<file path="src/rtl/regblock_arbiter.sv">
// Two-requester round-robin controller for an 8x8-bit register block.
// Executes READ/WRITE/COPY/SWAP commands and sequences the block's
// write/read ports. It returns a one-cycle done pulse and result data to
// the requester that owns the command.
module regblock_arbiter (
    input  logic       clk,
    input  logic       rst,
    input  logic       req0_valid,
    input  logic [1:0] req0_op,
    input  logic [2:0] req0_src,
    input  logic [2:0] req0_dst,
    input  logic [7:0] req0_wdata,
    output logic       req0_ready,
    output logic       req0_done,
    output logic [7:0] req0_rdata,
    input  logic       req1_valid,
    input  logic [1:0] req1_op,
    input  logic [2:0] req1_src,
    input  logic [2:0] req1_dst,
    input  logic [7:0] req1_wdata,
    output logic       req1_ready,
    output logic       req1_done,
    output logic [7:0] req1_rdata,
    output logic       rf_we,
    output logic [2:0] rf_iaddr,
    output logic [7:0] rf_idata,
    output logic       rf_oe,
    output logic [2:0] rf_oaddr,
    input  logic [7:0] rf_odata
);

    typedef enum logic [1:0] {IDLE, EXEC, SWAP2, SWAP3} state_t;
    typedef enum logic [1:0] {OP_READ, OP_WRITE, OP_COPY, OP_SWAP} op_t;

    state_t     state, state_nx;
    op_t        cmd_op;
    logic [2:0] cmd_src, cmd_dst;
    logic [7:0] cmd_wdata;
    logic       owner;      // requester that owns the command in flight
    logic       last_grant; // requester granted most recently
    logic [7:0] tmp;        // first SWAP operand, held until SWAP3
    logic [7:0] result;
    logic       done0, done1;

    logic       winner;
    logic       accept;
    logic       fin;        // final exec cycle of the current command
    logic       res_load;
    logic [7:0] res_val;
    logic       tmp_load;

    // Arbitration: a lone valid requester wins; on contention the one not granted last wins.
    always_comb begin
        winner = req1_valid;
        if (req0_valid && req1_valid) begin
            winner = ~last_grant;
        end
        req0_ready = !rst && (state == IDLE) && req0_valid && !winner;
        req1_ready = !rst && (state == IDLE) && req1_valid && winner;
        accept     = req0_ready || req1_ready;
    end

    // Next-state and register-block pin sequencing; pins are held quiet while rst is high.
    always_comb begin
        state_nx = state;
        rf_we    = 1'b0;
        rf_iaddr = 3'd0;
        rf_idata = 8'd0;
        rf_oe    = 1'b0;
        rf_oaddr = 3'd0;
        fin      = 1'b0;
        res_load = 1'b0;
        res_val  = 8'd0;
        tmp_load = 1'b0;
        if (!rst) begin
            case (state)
                IDLE: begin
                    if (accept) state_nx = EXEC;
                end
                EXEC: begin
                    case (cmd_op)
                        OP_READ: begin
                            rf_oe    = 1'b1;
                            rf_oaddr = cmd_src;
                            res_load = 1'b1;
                            res_val  = rf_odata;
                            fin      = 1'b1;
                            state_nx = IDLE;
                        end
                        OP_WRITE: begin
                            rf_we    = 1'b1;
                            rf_iaddr = cmd_dst;
                            rf_idata = cmd_wdata;
                            res_load = 1'b1;
                            res_val  = cmd_wdata;
                            fin      = 1'b1;
                            state_nx = IDLE;
                        end
                        OP_COPY: begin
                            rf_oe    = 1'b1;
                            rf_oaddr = cmd_src;
                            rf_we    = 1'b1;
                            rf_iaddr = cmd_dst;
                            rf_idata = rf_odata;
                            res_load = 1'b1;
                            res_val  = rf_odata;
                            fin      = 1'b1;
                            state_nx = IDLE;
                        end
                        OP_SWAP: begin
                            rf_oe    = 1'b1;
                            rf_oaddr = cmd_src;
                            tmp_load = 1'b1;
                            state_nx = SWAP2;
                        end
                    endcase
                end
                SWAP2: begin
                    rf_oe    = 1'b1;
                    rf_oaddr = cmd_dst;
                    rf_we    = 1'b1;
                    rf_iaddr = cmd_src;
                    rf_idata = rf_odata;
                    res_load = 1'b1;
                    res_val  = rf_odata;
                    state_nx = SWAP3;
                end
                SWAP3: begin
                    rf_we    = 1'b1;
                    rf_iaddr = cmd_dst;
                    rf_idata = tmp;
                    fin      = 1'b1;
                    state_nx = IDLE;
                end
            endcase
        end
    end

    // State, command latch, grant pointer, result/tmp capture and done pulses.
    always_ff @(posedge clk) begin
        if (rst) begin
            state      <= IDLE;
            cmd_op     <= OP_READ;
            cmd_src    <= 3'd0;
            cmd_dst    <= 3'd0;
            cmd_wdata  <= 8'd0;
            owner      <= 1'b0;
            last_grant <= 1'b1;
            tmp        <= 8'd0;
            result     <= 8'd0;
            done0      <= 1'b0;
            done1      <= 1'b0;
        end else begin
            state <= state_nx;
            done0 <= fin && !owner;
            done1 <= fin && owner;
            if (accept) begin
                cmd_op     <= winner ? op_t'(req1_op) : op_t'(req0_op);
                cmd_src    <= winner ? req1_src : req0_src;
                cmd_dst    <= winner ? req1_dst : req0_dst;
                cmd_wdata  <= winner ? req1_wdata : req0_wdata;
                owner      <= winner;
                last_grant <= winner;
            end
            if (res_load) result <= res_val;
            if (tmp_load) tmp <= rf_odata;
        end
    end

    assign req0_done  = done0;
    assign req1_done  = done1;
    assign req0_rdata = result;
    assign req1_rdata = result;

endmodule

</file>
<file path="config.mk">
export PLATFORM = ihp-sg13g2
export DESIGN_NAME = regblock_arbiter
export DESIGN_NICKNAME = d
export VERILOG_FILES = /design/src/rtl/regblock_arbiter.sv
export SDC_FILE = /design/constraint.sdc
export NUM_CORES = 1
export LEC_CHECK = 0
export ABC_AREA = 1
export BUFFER_PORTS_ARGS = -buffer_cell sg13g2_buf_2
export CAP_MARGIN = 30
export CORE_ASPECT_RATIO = 0.6
export CORE_MARGIN = 20
export CORE_UTILIZATION = 31
export DETAILED_ROUTE_END_ITERATION = 10
export PLACE_DENSITY = 0.5
export SKIP_CTS_REPAIR_TIMING = 1
export SLEW_MARGIN = 10
export SYNTH_ARGS = -nofsm -noshare
export SYNTH_HDL_FRONTEND = slang
export SYNTH_SLANG_ARGS = --single-unit
export TNS_END_PERCENT = 20
</file>
<file path="constraint.sdc">
create_clock -name clk -period 1.2 [get_ports clk]
set_input_delay 0.12 -clock clk [delete_from_list [all_inputs] [get_ports clk]]
set_output_delay 0.12 -clock clk [all_outputs]
set_load 0.01 [all_outputs]
</file>
After elaboration in Yosys (flattened, before gate mapping)
Index checks and enable logic that the tools add are counted.

Flip-flop bits (word level): 38. Input port bits: 44. Output and inout port bits: 36. Logic and storage cells: 71.

Equal/unequal tests: 7. Muxes and demuxes: 33. Bitwise logic cells: 1. Reduce and logical (&&, ||, !) cells: 19.

Operators with widths (count): 8-bit one-hot mux with 2 select lines (3); 8-bit one-hot mux with 3 select lines (1); 3-bit two-way mux (6); 8-bit two-way mux (2); 1-bit two-way mux (11); 3-bit one-hot mux with 3 select lines (1); 2-bit == test (second input constant) (4); 1-bit logical AND (8); 1-bit one-hot mux with 2 select lines (4); 2-bit one-hot mux with 4 select lines (1); 3-bit one-hot mux with 2 select lines (1); 2-bit OR reduction (3); 3-bit OR reduction (2); 2-bit by 1-bit == test with 1-bit output (second input constant) (2); 2-bit logical NOT (2); 2-bit two-way mux (2); 2-bit one-hot mux with 2 select lines (1); 1-bit logical NOT (3); 2-bit inequality test (second input constant) (1); 1-bit logical OR (1); 1-bit inverter (1).

Longest topological paths before layout
Gate-level depths: netlist (run 1).

Depth in word-level cells: 7. Depth in mapped cells: 9.

Least setup slack after synthesis (run 1)
OpenSTA, ideal clock, no wires.

Path type: reg-to-output. Start: register state[0]. End: output port rf_iaddr[0]. Arrival: 0.782 ns. Path slack: 0.298 ns. Stages on the path, launching flop included: 8. Path buffers: 1. Cell sequence: dfrbpq_1 -> nand2_2 -> inv_2 -> buf_2 -> nand2_1 -> nand2_1 -> nand2_1 -> a21oi_1.

Cells in the longest elaborated chain, start to end: 3. Elaborated cells between the ends (all ways): 5. Those cells by class: 3 x eq/ne; 2 x mux.

RTL lines: start: declaration (line 35) `state_t state, state_nx;`; start signal: assignment (line 154) `state <= state_nx;`; 2-bit == test / 2-bit by 1-bit == test with 1-bit output (equally long branches) (line 76) `case (state)`; 3-bit one-hot mux with 3 select lines (*) (line 76); 3-bit two-way mux (*) (line 75) `if (!rst) begin`; end: declaration (line 25) `output logic [2:0] rf_iaddr,`.

Mark *: on every way between the ends. The rest lies on a longest branch, timed or not.

Final worst setup path (run 1)
Start: register cmd_op[0]. End: output port rf_idata[5].

Cells in the longest elaborated chain, start to end: 4. Elaborated cells between the ends (all ways): 5. Those cells by class: 2 x eq/ne; 3 x mux.

RTL lines: start: declaration (line 36) `op_t cmd_op;`; start signal: assignment (line 158) `cmd_op <= winner ? op_t'(req1_op) : op_t'(req0_op);`; 2-bit == test / 2-bit by 1-bit == test with 1-bit output (equally long branches) (line 81) `case (cmd_op)`; 8-bit one-hot mux with 2 select lines (*) (line 81); 8-bit one-hot mux with 3 select lines (*) (line 76); 8-bit two-way mux (*) (line 75); end: declaration (line 26) `output logic [7:0] rf_idata,`.

Marked as above.

==> results of run 1 <==
cell families after synthesis:
| group | after synthesis | share of synthesized area (%) |
|---|---|---|
| other cells | 1 | 0.159 |
| compound gates | 73 | 15.1 |
| flops | 38 | 40.8 |
| simple gates | 193 | 35.4 |
| xor+xnor | 1 | 0.318 |
| buf+inv | 44 | 8.22 |
metal layers:
| metal | global-route usage (%) | vias to the layer above | share of wire (%) |
|---|---|---|---|
| Metal5 | 0 | - | 0 |
| Metal4 | 0 | 0 | 0.94 |
| Metal3 | 10.9 | 26 | 51 |
| Metal2 | 12.6 | 1086 | 48 |
| Metal1 | - | 1391 | - |
cells in the final DEF, fill, tap and decap left out:
cell type,count
inv_1,16
xor2_1,1
inv_4,2
dfrbpq_1,35
nor3_1,1
dfrbpq_2,3
nor2_2,4
a21o_1,1
nor2b_1,49
buf_8,11
nand2_2,10
a22oi_1,11
nand2_1,73
tiehi,38
a21oi_1,28
nand3b_1,15
inv_2,3
buf_1,19
o21ai_1,30
buf_2,89
nor2_1,37
nor3_2,1
a21oi_2,3
buf_4,3
nand3_1,3
worst paths after layout:
check / depth (start not counted) / startpoint / end
setup / recovery: 8 / cmd_op[0]$_SDFFE_PP0P_ / rf_idata[5]
hold / removal: 3 / rf_odata[6] / tmp[6]$_SDFFE_PP0P_
setup reg to reg: 9 / state[1]$_SDFFE_PP0P_ / req0_rdata[0]$_SDFFE_PP0P_
hold reg to reg: 1 / owner$_SDFFE_PP0P_ / req0_done$_SDFF_PP0_
final cells by class:
cell class	instances	area [um^2]	share of cell area, %
clock buffer	9	212	3.61
sequential	38	1870	31.8
timing repair buffer	113	1040	17.6
multi-input combinational	267	2360	40.1
inverter	19	120	2.04
tie	38	276	4.69
clock inverter	2	10.9	0.185
report_power, final:
part	switching [mW]	internal, mW
clock	0.343	0.555
combinational	0.250	0.218
sequential	0.0396	1.82
total	0.633	2.59
worst reg2reg max path: stages (launching register included):
cell and delay, ns:
dfrbpq_2 0.20, inv_2 0.05, nand2_2 0.11, inv_4 0.06, nand2_1 0.08, nand2_2 0.12
buf_8 0.12, o21ai_1 0.05, nor2_1 0.08, nor2_1 0.05
flip-flops by register name, indices dropped and copies added (netlist names):
signal	count
req1_done	1
cmd_wdata	8
cmd_src	3
last_grant	1
cmd_dst	3
owner	1
req0_done	1
req0_rdata	8
tmp	8
state	2
cmd_op	2
==> key figures, run 1 <==
Status
  • Status: complete, no violations

Die
  • Tap cells: 0
  • Core Area: 14,200 um^2
  • DIE HEIGHT: 134 um
  • Die width: 197 um
  • DIE AREA: 26,400 um^2
  • I/O pin total: 80
  • Initial Util: 32.2%
  • Rows: 24

Worst setup path
  • Crit-path max cell delay: 0.19 ns
  • Slowest cell on the critical path: dfrbpq_2
  • Worst path cell trace: inv_2 > nor2_2 > buf_2 > nand2_1 > o21ai_1 > nand2_1 > a21oi_1 > buf_2
  • CP endpoint kind: primary output
  • CP required: 1.08 ns
  • CP startpoint kind: flip-flop
  • R2R Setup Slk: 0.16 ns
  • CP max FO: 4
  • CP Class: flip-flop to primary output
  • Critical Path AT: 1.01 ns
  • Crit-path leading delay family: buffers and inverters
  • Critical path buffer and inverter count: 3

Yosys
  • Mapped cell area: 4570 um^2
  • Post-synth top flop: dfrbpq_1
  • Distinct cells, synth: 24
  • Synth top area share: 40.8%
  • Mapped Cells: 350
  • Top cell type by total area after synthesis: dfrbpq_1
  • Seq/Total Area, Yosys: 40.8%
  • Avg Cell Area, Syn: 13.0 um^2
  • Largest cells by area after synthesis: dfrbpq_1, nand2_1, nor2b_1
  • Count leader, synth: nand2_1
  • Yosys reg bits: 38
  • Synth top cells by count: nand2_1, nor2b_1, dfrbpq_1, nor2_1
  • Yosys warnings: 1

Finish
  • Fin cells: 486
  • Fin area: 5880 um^2
  • Share of cells above drive strength 1: 26.5%
  • Filler cells: 952
  • Core Util, Final: 41.4%
  • Net count, final: 530
  • Layout area overhead: 28.7%
  • Antenna cells: 0

Power and ir drop
  • PnR Total Power: 3.23 mW
  • LEAKAGE: 542 nW
  • Worst VDD drop: 7.29 mV
  • Pwr dens: 549 nW/um^2

Clock network
  • TritonCTS Buffers: 9
  • Number of H-tree levels: 3
  • Clk slew on worst S/H paths: 0.03 ns
  • Longest Clk Path Bufs: 2
  • CTS tree: built
  • Clock Latency Late Sink: 0.17 ns
  • Root buffer cell: buf_8
  • CTS sink cnt: 38

Placed design
  • Placed Cells incl. Taps: 473
  • Cell area after placement: 5550 um^2
  • HPWL after DPL: 9250 um
  • GPL Wtd Cong: 0.539
  • Number of buffers added on ports: 79
  • Pre-CTS setup slack: 0.147 ns

STA
  • Slew @ Worst Pin: 0.198 ns
  • Final Max Tran Viols: 0
  • Pins over their fanout limit: 0
  • Period minus WS final: 1.13 ns
  • Max-slew headroom: 92.1%
  • RSZ-0062 raised after global routing: true
  • Final hold vios: 0
  • Setup total negative slack: 0 ns
  • Layout Skew: 0.00190 ns
  • Setup violations, final: 0
  • Post-route clock period utilization: 93.8%
  • Max Clk Rate: 888 MHz
  • Setup slack after layout: 0.0742 ns
  • Hold slack: 0.168 ns

Detailed routing
  • # DRC: 0
  • Routed wl Metal4: 106 um
  • First-pass iteration count of the detailed router: 4
  • Wl on Metal2: 5470 um
  • Vias: 2,503
  • Vias per cell: 5.15
  • 1st-iter DRT viols: 113
  • Wire length on Metal3: 5740 um
  • ANT nets after route: 0
  • Final WL: 11,300 um
  • Routed len/inst: 23.3 um

Global routing
  • Initial antenna violation count: 0
  • Maximum number of pins on one net before global-route repair: 9
  • First-pass GRT wire length: 17,400 um
  • Tot GR Track Use: 5.83%
  • Vias in the first global route: 2,706
  • Total gr overflow: 0

Flow run
  • Max_cap viols: 0

Worst hold path
  • Worst min-delay path category: primary input to flip-flop
(Power assumes the default switching activity.)
==> inputs of run 2 (changes only) <==
--- a/config.mk
+++ b/config.mk
@@ -10,9 +10,9 @@
 export CAP_MARGIN = 30
 export CORE_ASPECT_RATIO = 0.6
 export CORE_MARGIN = 20
-export CORE_UTILIZATION = 31
+export CORE_UTILIZATION = 25
 export DETAILED_ROUTE_END_ITERATION = 10
-export PLACE_DENSITY = 0.5
+export PLACE_DENSITY = 0.42
 export SKIP_CTS_REPAIR_TIMING = 1
 export SLEW_MARGIN = 10
 export SYNTH_ARGS = -nofsm -noshare
==> key figures, run 2 (same netlist as run 1, synthesis figures left out) <==
Status
  • Status: complete, no violations

Die
  • Tap cells: 0 (unchanged)
  • DIE HEIGHT: 145 um (+8.0%)
  • Initial Util: 26.7% (-5.5 points)
  • Die width: 214 um (+9.0%)
  • Core Area: 17,100 um^2 (+21%)
  • I/O pin total: 80 (unchanged)
  • DIE AREA: 31,000 um^2 (+18%)
  • Rows: 26 (+8.3%)

Detailed routing
  • Final WL: 11,800 um (+4.0%)
  • # DRC: 0 (unchanged)
  • 1st-iter DRT viols: 120 (+6.2%)
  • Routed len/inst: 23.8 um (+2.3%)
  • First-pass iteration count of the detailed router: 4 (unchanged)
  • Vias per cell: 5.12 (-0.60%)
  • Vias: 2,529 (+1.0%)
  • ANT nets after route: 0 (unchanged)

Global routing
  • Tot GR Track Use: 5.17% (-0.66 points)
  • Total gr overflow: 0 (unchanged)
  • First-pass GRT wire length: 18,200 um (+4.4%)
  • Vias in the first global route: 2,747 (+1.5%)
  • Maximum number of pins on one net before global-route repair: 9 (unchanged)
  • Initial antenna violation count: 0 (unchanged)

Power and ir drop
  • P_sw: 645 uW (+2.0%)
  • Power share of the combinational group: 14.8% (+0.3 points)
  • Sw Share: 19.9% (+0.24 points)
  • Sequential share of power: 57.2% (-0.4 points)
  • Pwr dens: 547 nW/um^2 (-0.35%)
  • Worst VDD drop: 10.9 mV (+50%)
  • Internal Power: 2.61 mW (+0.48%)
  • LEAKAGE: 719 nW (+33%)
  • Clock power share: 28.0% (about the same)

Clock network
  • CTS sink cnt: 38 (unchanged)
  • Root buffer cell: buf_8
  • Longest Clk Path Bufs: 2 (unchanged)
  • TritonCTS Buffers: 9 (unchanged)
  • Number of H-tree levels: 3 (unchanged)
  • CTS tree: built
  • Clk slew on worst S/H paths: 0.03 ns (about the same)
  • Clock Latency Late Sink: 0.17 ns (about the same)

STA
  • RSZ-0062 raised after global routing: false
  • Period minus WS final: 1.10 ns (-0.0221 ns)
  • Setup violations, final: 0 (unchanged)
  • Setup slack after layout: 0.0963 ns (+0.0221 ns)
  • Setup total negative slack: 0 ns (unchanged)
  • Hold slack: 0.164 ns (-0.00427 ns)
  • Final Max Tran Viols: 0 (unchanged)
  • Pins over their fanout limit: 0 (unchanged)
  • Post-route clock period utilization: 92.0% (-1.8 points)
  • Max Clk Rate: 906 MHz (+2.0%)
  • Layout Skew: 0.00411 ns (+0.00220 ns)
  • Final hold vios: 0 (unchanged)
  • Max-slew headroom: 91.9% (-0.19 points)
  • Slew @ Worst Pin: 0.203 ns (+0.00464 ns)

Finish
  • Commonest non-fill, non-tap cell in the layout: buf_2
  • Filler cells: 1,181 (+24%)
  • Share of cells above drive strength 1: 26.1% (-0.43 points)
  • Antenna cells: 0 (unchanged)
  • Multi-input gate area: 2340 um^2 (-0.46%)
  • Layout area overhead: 30.2%
  • Most frequent cells in the layout: buf_2, nand2_1, nor2b_1
  • Net count, final: 538 (+1.5%)
  • Register area: 1870 um^2 (unchanged)

Placed design
  • Pre-CTS setup slack: 0.115 ns (-0.0313 ns)
  • HPWL after DPL: 9610 um (+3.9%)
  • GPL Wtd Cong: 0.507 (-5.8%)
  • Number of buffers added on ports: 79 (unchanged)

Worst hold path
  • Worst min-delay path category: primary input to flip-flop

Flow run
  • Max_cap viols: 0 (unchanged)

Worst setup path
  • Critical Path AT: 0.98 ns (-0.03 ns)
  • Worst path cell trace: inv_2 > nand2_2 > inv_2 > nand2_1 > nand2_2 > nand2_1 > a21oi_1 > buf_2
  • Crit-path leading delay family: simple AND/OR/NAND/NOR gates
  • Critical path buffer and inverter count: 3 (unchanged)
  • CP Class: flip-flop to primary output
  • CP endpoint kind: primary output
  • Slowest cell on the critical path: dfrbpq_2
  • CP max FO: 4 (unchanged)
  • Crit-path max cell delay: 0.20 ns (about the same)
  • CP required: 1.08 ns (about the same)
  • CP startpoint kind: flip-flop
-- run 2: power by group through the flow --
stage                     clock network [mW]  logic (mW)  registers, mW
after global placement                     0       0.468           1.87
after CTS                              0.941       0.470           1.86
after floorplan                            0       0.299           1.86
final                                  0.909       0.481           1.86
after detailed placement                   0       0.467           1.87
after global routing                   0.991       0.545           1.87
-- run 2: final timing paths --
kind	from	end	slack, ns	depth (start not counted)
worst max-delay path	state[1]$_SDFFE_PP0P_	rf_iaddr[2]	0.1	8
worst min-delay path	rf_odata[1]	tmp[1]$_SDFFE_PP0P_	0.16	3
worst max register to register	state[1]$_SDFFE_PP0P_	tmp[6]$_SDFFE_PP0P_	0.12	7
worst min register to register	owner$_SDFFE_PP0P_	req0_done$_SDFF_PP0_	0.26	1
-- run 2: per-layer routing --
metal / vias up / routed length (um) / part of all wire [%] / global-route usage (%)
Metal1: 1406 / - / - / -
Metal2: 1099 / 5690 / 48 / 10.9
Metal3: 22 / 6010 / 51 / 9.86
Metal4: 2 / 58 / 0.49 / 0
Metal5: - / 1 / 0.0085 / 0
-- run 2: final cells by class --
| cell class | instances | area share, % |
|---|---|---|
| multi-input cells | 267 | 39.4 |
| tie cells | 38 | 4.64 |
| repair buffers | 121 | 18.8 |
| clock inverters | 2 | 0.183 |
| inverters | 19 | 1.95 |
| flip-flops and latches | 38 | 31.4 |
| clock buffers | 9 | 3.57 |
-- run 2: worst reg2reg max path, stage by stage (launching register included) --
cell and delay, ns:
dfrbpq_2 0.20, inv_2 0.05, nand2_2 0.10, buf_1 0.15, nor2_2 0.09, buf_1 0.19
o21ai_1 0.09, a21oi_1 0.07
-- run 2: stage by stage --
| step | power [mW] | cells | instance area, um^2 | util (%) |
|---|---|---|---|---|
| 2_1_floorplan | 2.16 | 387 | 4840 | - |
| 3_3_place_gp | 2.34 | 475 | 5590 | 32.6 |
| 3_5_place_dp | 2.34 | 475 | 5590 | 32.6 |
| 4_1_cts | 3.27 | 486 | 5810 | 33.9 |
| 5_1_grt | 3.41 | 494 | 5940 | 34.7 |
| 6_report | 3.25 | 494 | 5940 | 34.7 |
==> inputs of run 3 (changes only) <==
--- a/config.mk
+++ b/config.mk
@@ -8,7 +8,7 @@
 export ABC_AREA = 1
 export BUFFER_PORTS_ARGS = -buffer_cell sg13g2_buf_2
 export CAP_MARGIN = 30
-export CORE_ASPECT_RATIO = 0.6
+export CORE_ASPECT_RATIO = 1.25
 export CORE_MARGIN = 20
 export CORE_UTILIZATION = 25
 export DETAILED_ROUTE_END_ITERATION = 10
==> key figures, run 3 (same netlist as run 1, synthesis figures left out) <==
Global routing
  • Vias in the first global route: 2,630 (-4.3%)
  • Initial antenna violation count: 0 (unchanged)
  • Maximum number of pins on one net before global-route repair: 9 (unchanged)
  • Tot GR Track Use: 5.13% (-0.040 points)
  • First-pass GRT wire length: 17,200 um (-5.6%)
  • Total gr overflow: 0 (unchanged)

Detailed routing
  • Vias: 2,547 (+0.71%)
  • Routed len/inst: 23.2 um (-2.5%)
  • First-pass iteration count of the detailed router: 4 (unchanged)
  • # DRC: 0 (unchanged)
  • Vias per cell: 5.16 (+0.71%)
  • Routed wl Metal4: 76 um (+31%)
  • Wl on Metal2: 6040 um (+6.2%)
  • 1st-iter DRT viols: 84 (-30%)
  • Final WL: 11,500 um (-2.5%)
  • ANT nets after route: 0 (unchanged)
  • Wire length on Metal3: 5350 um (-11%)

Clock network
  • Root buffer cell: buf_8
  • TritonCTS Buffers: 9 (unchanged)
  • CTS sink cnt: 38 (unchanged)
  • Number of H-tree levels: 3 (unchanged)
  • Clk slew on worst S/H paths: 0.03 ns (about the same)
  • Longest Clk Path Bufs: 2 (unchanged)
  • Clock Latency Late Sink: 0.17 ns (about the same)
  • CTS tree: built

Placed design
  • HPWL after DPL: 9370 um (-2.5%)
  • GPL Wtd Cong: 0.543 (+7.0%)
  • Pre-CTS setup slack: 0.0670 ns (-0.0485 ns)
  • Cell area after placement: 5620 um^2 (+0.55%)
  • Number of buffers added on ports: 79 (unchanged)
  • Placed Cells incl. Taps: 474 (-0.21%)

Die
  • Tap cells: 0 (unchanged)
  • DIE AREA: 30,700 um^2 (-0.93%)
  • Core Area: 17,800 um^2 (+3.7%)
  • Die width: 161 um (-25%)
  • Initial Util: 25.7% (-0.96 points)
  • Rows: 39 (+50%)
  • I/O pin total: 80 (unchanged)
  • DIE HEIGHT: 191 um (+32%)

Power and ir drop
  • PnR Total Power: 3.26 mW (+0.17%)
  • LEAKAGE: 753 nW (+4.7%)
  • Sequential share of power: 57.2% (about the same)
  • Worst VDD drop: 12.0 mV (+10%)
  • P_sw: 642 uW (-0.55%)
  • Power share of the combinational group: 15.0% (+0.2 points)
  • Clock power share: 27.7% (-0.3 points)
  • Sw Share: 19.7% (-0.14 points)
  • Internal Power: 2.61 mW (+0.34%)
  • Pwr dens: 539 nW/um^2 (-1.4%)

Finish
  • Net count, final: 538 (unchanged)
  • Core Util, Final: 34.0% (-0.70 points)
  • Most frequent cells in the layout: buf_2, nand2_1, nor2b_1
  • Commonest non-fill, non-tap cell in the layout: buf_2
  • Layout area overhead: 32.3%
  • Share of cells above drive strength 1: 27.7% (+1.6 points)
  • Antenna cells: 0 (unchanged)
  • Fin cells: 494 (unchanged)
  • Filler cells: 1,242 (+5.2%)
  • Fin area: 6040 um^2 (+1.6%)

STA
  • Final Max Tran Viols: 0 (unchanged)
  • Period minus WS final: 1.11 ns (+0.0108 ns)
  • Pins over their fanout limit: 0 (unchanged)
  • Layout Skew: 0.00262 ns (-0.00148 ns)
  • Final hold vios: 0 (unchanged)
  • Setup total negative slack: 0 ns (unchanged)
  • RSZ-0062 raised after global routing: true
  • Slew @ Worst Pin: 0.229 ns (+0.0260 ns)
  • Max Clk Rate: 897 MHz (-0.97%)
  • Post-route clock period utilization: 92.9% (+0.90 points)
  • Hold slack: 0.160 ns (-0.00388 ns)
  • Setup slack after layout: 0.0855 ns (-0.0108 ns)
  • Max-slew headroom: 90.9% (-1.0 points)
  • Setup violations, final: 0 (unchanged)

Worst setup path
  • CP max FO: 7 (+3)
  • CP startpoint kind: flip-flop
  • CP required: 1.25 ns (+0.17 ns)
  • CP Class: flip-flop to flip-flop
  • CP endpoint kind: flip-flop
  • Crit-path leading delay family: buffers and inverters
  • Critical path buffer and inverter count: 4 (+1)
  • Critical Path AT: 1.16 ns (+0.18 ns)
  • Crit-path max cell delay: 0.21 ns (about the same)
  • Worst path cell trace: inv_2 > nor2_2 > buf_1 > inv_4 > buf_1 > o21ai_1 > nor2_1 > nor2_1
  • Slowest cell on the critical path: dfrbpq_2
  • R2R Setup Slk: 0.09 ns (-0.03 ns)

Flow run
  • Max_cap viols: 0 (unchanged)

Status
  • Status: complete, no violations

Worst hold path
  • Worst min-delay path category: primary input to flip-flop
[run 3: cell type report]
type	count	area, um^2	share of cell area [%]
sequential	38	1870	30.9
tie	38	276	4.57
timing repair buffer	121	1160	19.2
multi-input combinational	267	2390	39.6
clock buffer	9	212	3.51
clock inverter	2	10.9	0.180
inverter	19	123	2.04
[run 3: tightest hold or removal path: cells and delay by family]
kind / cells / cell delay, ns
buffers and inverters: 2 / 0.12
AOI/OAI and AO/OA: 1 / 0.06
[run 3: layer usage]
layer | share of wire (%) | vias to the layer above | global-route usage [%]
Metal1 | - | 1411 | -
Metal2 | 53 | 1121 | 12.4
Metal3 | 47 | 15 | 8.58
Metal4 | 0.66 | 0 | 0
Metal5 | 0 | - | 0
[run 3: final timing paths]
kind / start / end / cells after the start
setup / recovery: state[1]$_SDFFE_PP0P_ / req0_rdata[4]$_SDFFE_PP0P_ / 8
hold / removal: rf_odata[6] / tmp[6]$_SDFFE_PP0P_ / 3
setup reg to reg: state[1]$_SDFFE_PP0P_ / req0_rdata[4]$_SDFFE_PP0P_ / 8
hold reg to reg: owner$_SDFFE_PP0P_ / req0_done$_SDFF_PP0_ / 1
[run 3: power groups by stage]
| stage | Combinational, mW | Clock, mW | Sequential [mW] |
|---|---|---|---|
| finish | 0.489 | 0.904 | 1.86 |
| global route | 0.548 | 0.985 | 1.87 |
| CTS | 0.472 | 0.942 | 1.86 |
| detailed placement | 0.470 | 0 | 1.87 |
| global placement | 0.470 | 0 | 1.87 |
| floorplan | 0.299 | 0 | 1.86 |
